<file path="src/rtl/alu_pipe_if.sv">
// Request/response bundle for alu_pipe: operands, opcode and tag in; result, flags and tag out.
// No storage; pure signal grouping.
// Back-pressure through in_ready/out_ready valid-ready pairs.
interface alu_pipe_if #(
  parameter int WIDTH = 32,
  parameter int TAG_W = 4
);
  logic             in_valid;
  logic             in_ready;
  logic [WIDTH-1:0] in_a;
  logic [WIDTH-1:0] in_b;
  logic [2:0]       in_op;
  logic [TAG_W-1:0] in_tag;
  logic             out_valid;
  logic             out_ready;
  logic [WIDTH-1:0] out_result;
  logic [TAG_W-1:0] out_tag;
  logic             out_carry;
  logic             out_ovf;
  logic             out_zero;

  // Producer/consumer side (issue logic and writeback arbiter)
  modport master (
    output in_valid, in_a, in_b, in_op, in_tag, out_ready,
    input  in_ready, out_valid, out_result, out_tag, out_carry, out_ovf, out_zero
  );

  // ALU side
  modport slave (
    input  in_valid, in_a, in_b, in_op, in_tag, out_ready,
    output in_ready, out_valid, out_result, out_tag, out_carry, out_ovf, out_zero
  );
endinterface

</file>
<file path="src/rtl/alu_pipe.sv">
// Pipelined 8-op ALU with carry/overflow/zero flags and a pass-through request tag.
// Latency PIPE_STAGES cycles from accepting edge; one op per cycle when not stalled.
// Stalled stages hold; bubbles are squeezed out; in_ready drops only when every stage is full.
module alu_pipe #(
  parameter int WIDTH       = 32,
  parameter int PIPE_STAGES = 2,
  parameter int TAG_W       = 4
) (
  input logic       clk,
  input logic       rst_n,
  alu_pipe_if.slave bus
);

  typedef struct packed {
    logic [WIDTH-1:0] result;
    logic [TAG_W-1:0] tag;
    logic             carry;
    logic             ovf;
    logic             zero;
  } stage_t;

  stage_t                 st [PIPE_STAGES];
  stage_t                 alu;
  logic [PIPE_STAGES-1:0] vld;
  logic [PIPE_STAGES-1:0] rdy;
  logic                   up;
  logic                   take;
  logic [WIDTH-1:0]       b_eff;
  logic                   cin;
  logic [WIDTH:0]         sum;
  logic                   arith_ovf;

  // Stage k may load when it or any later stage has a hole, or the consumer drains the last one.
  // Written as a direct OR-reduction rather than a ripple chain to keep the logic loop-free.
  always_comb begin
    rdy = '0;
    for (int k = 0; k < PIPE_STAGES; k++) begin
      rdy[k] = bus.out_ready || (((~vld) >> k) != '0);
    end
  end

  // up holds off acceptance until the first edge after reset release.
  assign bus.in_ready = up && rdy[0];
  assign take         = bus.in_valid && bus.in_ready;

  // Compute the result and flags of the presented op; SUB reuses the adder as A + ~B + 1.
  always_comb begin
    cin       = (bus.in_op == 3'b001);
    b_eff     = cin ? ~bus.in_b : bus.in_b;
    sum       = {1'b0, bus.in_a} + {1'b0, b_eff} + {{WIDTH{1'b0}}, cin};
    arith_ovf = (bus.in_a[WIDTH-1] == b_eff[WIDTH-1]) && (sum[WIDTH-1] != bus.in_a[WIDTH-1]);
    alu       = '0;
    alu.tag   = bus.in_tag;
    case (bus.in_op)
      3'b000, 3'b001: begin
        alu.result = sum[WIDTH-1:0];
        alu.carry  = sum[WIDTH];
        alu.ovf    = arith_ovf;
      end
      3'b010:  alu.result = {{(WIDTH-1){1'b0}}, (bus.in_a > bus.in_b)};
      3'b011:  alu.result = {{(WIDTH-1){1'b0}}, ($signed(bus.in_a) > $signed(bus.in_b))};
      3'b100:  alu.result = bus.in_a & bus.in_b;
      3'b101:  alu.result = bus.in_a | bus.in_b;
      3'b110:  alu.result = bus.in_a ^ bus.in_b;
      default: alu.result = {{(WIDTH-1){1'b0}}, (bus.in_a == bus.in_b)};
    endcase
    alu.zero = (alu.result == '0);
  end

  // Pipeline registers: stage 0 captures the ALU output, later stages are pure delay.
  always_ff @(posedge clk or negedge rst_n) begin
    if (!rst_n) begin
      up  <= 1'b0;
      vld <= '0;
      for (int k = 0; k < PIPE_STAGES; k++) begin
        st[k] <= '0;
      end
    end else begin
      up <= 1'b1;
      if (rdy[0]) begin
        vld[0] <= take;
        if (take) begin
          st[0] <= alu;
        end
      end
      for (int k = 1; k < PIPE_STAGES; k++) begin
        if (rdy[k]) begin
          vld[k] <= vld[k-1];
          if (vld[k-1]) begin
            st[k] <= st[k-1];
          end
        end
      end
    end
  end

  assign bus.out_valid  = vld[PIPE_STAGES-1];
  assign bus.out_result = st[PIPE_STAGES-1].result;
  assign bus.out_tag    = st[PIPE_STAGES-1].tag;
  assign bus.out_carry  = st[PIPE_STAGES-1].carry;
  assign bus.out_ovf    = st[PIPE_STAGES-1].ovf;
  assign bus.out_zero   = st[PIPE_STAGES-1].zero;

endmodule

</file>
<file path="src/flat_wrapper.sv">
// flat-port wrapper written by rule: the top's interface ports become plain ports
module alu_pipe_flat 
#(
  parameter int WIDTH       = 32,
  parameter int PIPE_STAGES = 2,
  parameter int TAG_W       = 4
)
  (clk, rst_n, bus_in_valid, bus_in_a, bus_in_b, bus_in_op, bus_in_tag, bus_out_ready, bus_in_ready, bus_out_valid, bus_out_result, bus_out_tag, bus_out_carry, bus_out_ovf, bus_out_zero);
  alu_pipe_if #(.WIDTH(WIDTH), .TAG_W(TAG_W)) bus_i ();
  input logic clk;
  input logic rst_n;
  input wire logic [$bits(bus_i.in_valid)-1:0] bus_in_valid;
  input wire logic [$bits(bus_i.in_a)-1:0] bus_in_a;
  input wire logic [$bits(bus_i.in_b)-1:0] bus_in_b;
  input wire logic [$bits(bus_i.in_op)-1:0] bus_in_op;
  input wire logic [$bits(bus_i.in_tag)-1:0] bus_in_tag;
  input wire logic [$bits(bus_i.out_ready)-1:0] bus_out_ready;
  output wire logic [$bits(bus_i.in_ready)-1:0] bus_in_ready;
  output wire logic [$bits(bus_i.out_valid)-1:0] bus_out_valid;
  output wire logic [$bits(bus_i.out_result)-1:0] bus_out_result;
  output wire logic [$bits(bus_i.out_tag)-1:0] bus_out_tag;
  output wire logic [$bits(bus_i.out_carry)-1:0] bus_out_carry;
  output wire logic [$bits(bus_i.out_ovf)-1:0] bus_out_ovf;
  output wire logic [$bits(bus_i.out_zero)-1:0] bus_out_zero;
  assign bus_i.in_valid = bus_in_valid;
  assign bus_i.in_a = bus_in_a;
  assign bus_i.in_b = bus_in_b;
  assign bus_i.in_op = bus_in_op;
  assign bus_i.in_tag = bus_in_tag;
  assign bus_i.out_ready = bus_out_ready;
  assign bus_in_ready = bus_i.in_ready;
  assign bus_out_valid = bus_i.out_valid;
  assign bus_out_result = bus_i.out_result;
  assign bus_out_tag = bus_i.out_tag;
  assign bus_out_carry = bus_i.out_carry;
  assign bus_out_ovf = bus_i.out_ovf;
  assign bus_out_zero = bus_i.out_zero;
  alu_pipe #(.WIDTH(WIDTH), .PIPE_STAGES(PIPE_STAGES), .TAG_W(TAG_W)) u_core (.clk(clk), .rst_n(rst_n), .bus(bus_i));
endmodule
</file>
<file path="config.mk">
export PLATFORM = asap7
export DESIGN_NAME = alu_pipe_flat
export DESIGN_NICKNAME = d
export VERILOG_FILES = /design/src/rtl/alu_pipe_if.sv /design/src/rtl/alu_pipe.sv /design/src/flat_wrapper.sv
export SDC_FILE = /design/constraint.sdc
export NUM_CORES = 1
export LEC_CHECK = 0
export ABC_AREA = 1
export BUFFER_PORTS_ARGS = -buffer_cell BUFx2_ASAP7_75t_R
export CORE_UTILIZATION = 25
export CORNER = BC
export CTS_CLUSTER_SIZE = 28
export DETAILED_ROUTE_END_ITERATION = 10
export HOLD_SLACK_MARGIN = 12.0
export PLACE_DENSITY = 0.4
export SLEW_MARGIN = 20
export SYNTH_ARGS = -nofsm -noshare
export SYNTH_HDL_FRONTEND = slang
export SYNTH_SLANG_ARGS = --single-unit
</file>
<file path="constraint.sdc">
# times in ps, capacitances in fF
create_clock -name clk -period 625 [get_ports clk]
set_clock_uncertainty 10 [all_clocks]
set_input_delay 0 -clock clk [delete_from_list [all_inputs] [get_ports clk]]
set_output_delay 0 -clock clk [all_outputs]
set_load 2 [all_outputs]
</file>
==> flow_summary.json <==
{
  "rows": 92,
  "crit_type": "in2reg",
  "synth_warnings": 1,
  "clkLatencyLatePin_ps": 41,
  "placed_area_sq_um": 169,
  "leakage_nw": 94.1,
  "synth-main-ff-cell": "DFFASRHQNx1",
  "cp_common_cell": "NOR2x1",
  "clkTransAtPathRegs_ps": 13,
  "cts-htree-levels": 3,
  "crit_family": "simple AND/OR/NAND/NOR gates",
  "viasPerCell": 6.58,
  "dieArea_sq_um": 738,
  "crit_chain": "BUFx3 > NAND2x2 > BUFx6f > NAND2x1 > AOI21x1 > NOR2x1 > NAND2x1 > NOR2x1 > NAND2x1 > NOR2x1 > NOR2x1 > OAI21x1 > OR2x2 > AOI21x1 > NAND2x1 > NOR2x1 > NAND3x1 > OAI21x1",
  "fp.dieH_um": 27.2,
  "postCtsHoldBufs": 97,
  "wl_m2_mm": 1.96,
  "wl_m3_mm": 2.07,
  "clockRootBuffer": "BUFx8",
  "grt_max_degree": 67,
  "timing.rr.start": "u_core.vld[1]",
  "grt_pass1_wl_mm": 6.49,
  "cts_setup_buffers": 0,
  "reg2reg_depth": 12,
  "worstPathArrival_ps": 424,
  "max-cap-violations": 0,
  "ant_nets": 0,
  "max_freq_mhz": 2460,
  "yosys-top-cells-area": "DFFASRHQNx1 (19%), AOI21x1 (11%), NAND2x1 (10%)",
  "portBuffers": 115,
  "fin_nets": 1687,
  "ys_seq_elements": 81,
  "wl_m4_um": 203,
  "grt_pass1_vias": 11172,
  "fin_util_pct": 28.7,
  "synthDistinctLibCells": 36,
  "hpwlAfterDp_mm": 3.53,
  "track_usage_pct": 7.05,
  "maxSlewViolCount": 0,
  "slowest_stage": "NAND2x2",
  "worstMarginPinSlew_ps": 214,
  "start_util_pct": 25.4,
  "rr_endpoint": "u_core.st[39]",
  "final_cells": 1846,
  "period_minus_slack_ps": 407,
  "core_area_sq_um": 624,
  "outcome": "complete, no violations",
  "max-vdd-ir-drop_mv": 1.64,
  "drtIter0Drc": 163,
  "diodes": 0,
  "dp.cells": 1733,
  "vias": 12151,
  "ff2ff_setup_slack_ps": 292,
  "drc_errors": 0,
  "dr.pass1.iters": 4,
  "critical_path_buf_inv_count": 2,
  "rsz0062_at_grt": "false",
  "netlist_instances": 1405,
  "hold_viol": 0,
  "tns_ps": 0,
  "cts_tree": "built",
  "gp_congestion": 0.589,
  "area_delta_synth_final_pct": 13.3,
  "setup_viol": 0,
  "cp-start-kind": "primary input",
  "worstPathMaxFanout": 29,
  "syn_avg_cell_area_sq_um": 0.113,
  "hold_path.class": "in2async",
  "maxSlewHeadroom_pct": 33.1,
  "io_pins": 116,
  "yosysTopAreaCell": "DFFASRHQNx1",
  "clk_path_buf_depth": 2,
  "numCtsBuffers": 9,
  "synth_top_area_share_pct": 19.4,
  "drive_above_1_share_pct": 23.0,
  "fin_crit_sh_pct": 65.2,
  "clock_sinks": 81,
  "crit_required_ps": 641,
  "syn_area_sq_um": 158,
  "drt_wl_total_mm": 4.33,
  "crit_path_max_incr_delay_ps": 72,
  "grt_overflow": 0,
  "wl_per_cell_um": 2.35,
  "die_w_um": 27.2,
  "powerDensity_nw_per_um2": 5030,
  "synthArstFlopShare_pct": 100,
  "crit_path_end_kind": "register",
  "design_area_sq_um": 179,
  "cts_resized": 0,
  "synth-seq-area-share_pct": 19.4
}
Yosys cell counts, types with 5 or more instances:
library cell    n
AND2x2         21
AND3x1         44
AO21x1         65
AO221x1        16
AOI21x1       154
AOI221x1       15
BUFx2          90
BUFx3           8
BUFx4f          5
DFFASRHQNx1    81
INVx1         219
MAJx2          14
NAND2x1       182
NAND3x1        65
NOR2x1        174
NOR3x1         16
OA21x2         36
OAI21x1       119
OR4x1           5
XOR2x2         46
routing by layer:
layer / up-vias / GRT usage [%] / share of wire, %
M5: 0 / 1.26 / 2.3
M3: 400 / 14.1 / 48
M2: 6826 / 17.5 / 45
M1: 4850 / - / -
M7: - / 0 / 0
M4: 75 / 1.22 / 4.7
M6: 0 / 0 / 0
tightest hold or removal path, cell delays in order:
cell	delay [ps]
BUFx2	10
BUFx2	11
BUFx2	11
BUFx2	16
BUFx3	35
cells in the final DEF (no fill, tap or decap), types with 2 or more instances in the layout:
cell type	instances
BUFx3	8
AOI211x1	2
XOR2x2	46
AND3x1	44
OR4x1	5
BUFx2	211
NOR2x1	173
OR3x1	2
NAND2x1	182
BUFx6f	3
AO21x1	65
AOI221x1	15
NAND3x1	65
AO221x1	16
INVx1	219
AND2x2	21
OAI21x1	119
OA211x2	3
TIEHIx1	82
DFFASRHQNx1	81
XNOR2x2	4
NAND2x2	2
OR2x2	3
AOI21x1	154
OA21x2	36
MAJx2	14
BUFx8	13
NOR2x2	3
AO22x1	2
NOR3x1	16
state kept, by name, summed over array words and instances, names as in the netlist:
register,count
u_core.vld,2
u_core.bus.out_tag,4
u_core.bus.out_ovf,1
u_core.st,39
u_core.bus.out_zero,1
u_core.up,1
u_core.bus.out_carry,1
u_core.bus.out_result,32
power breakdown:
group          switching (mW)  internal, mW
logic                   0.290         0.191
registers              0.0239         0.223
clock network          0.0676         0.105
stage by stage:
stage	power (mW)	hold slack (ps)	worst slack (ps)
after global routing	0.940	13.5	198
after CTS	0.909	12.6	219
after global placement	0.721	-0.863	180
final	0.901	9.30	218
after detailed placement	0.721	-0.651	175
after floorplan	0.650	-26.9	324
kinds of logic after synthesis:
group,after synthesis,synth area share [%]
adders and majority gates,15,1.29
xor gates and xnor gates,50,5.07
DFF,81,19.4
AOI/OAI and AO/OA,413,30.1
and+or+nand+nor,516,32.5
other,1,0.0276
buffers and inverters,329,11.6
worst max-delay path by stage:
| stage | end | slack [ps] | cells after the start | startpoint |
|---|---|---|---|---|
| after floorplan | u_core.st[39] | 324 | 17 | bus_in_op[0] |
| after global placement | u_core.st[39] | 180 | 20 | bus_in_op[2] |
| after detailed placement | u_core.st[39] | 175 | 20 | bus_in_op[2] |
| after CTS | u_core.st[39] | 219 | 20 | bus_in_op[2] |
| after global routing | u_core.st[39] | 198 | 17 | bus_in_op[0] |
| final | u_core.st[39] | 218 | 18 | bus_in_op[0] |
final cells by class:
class                      count  area, sq um
timing repair buffer         223         16.8
clock inverter                 1       0.0729
multi-input combinational    994          109
tap                          231         6.74
tie                           82         3.59
sequential                    81         30.7
clock buffer                  14         2.51
fill                        3096          445
inverter                     220         9.64
Power figures use the tool's default switching activity.
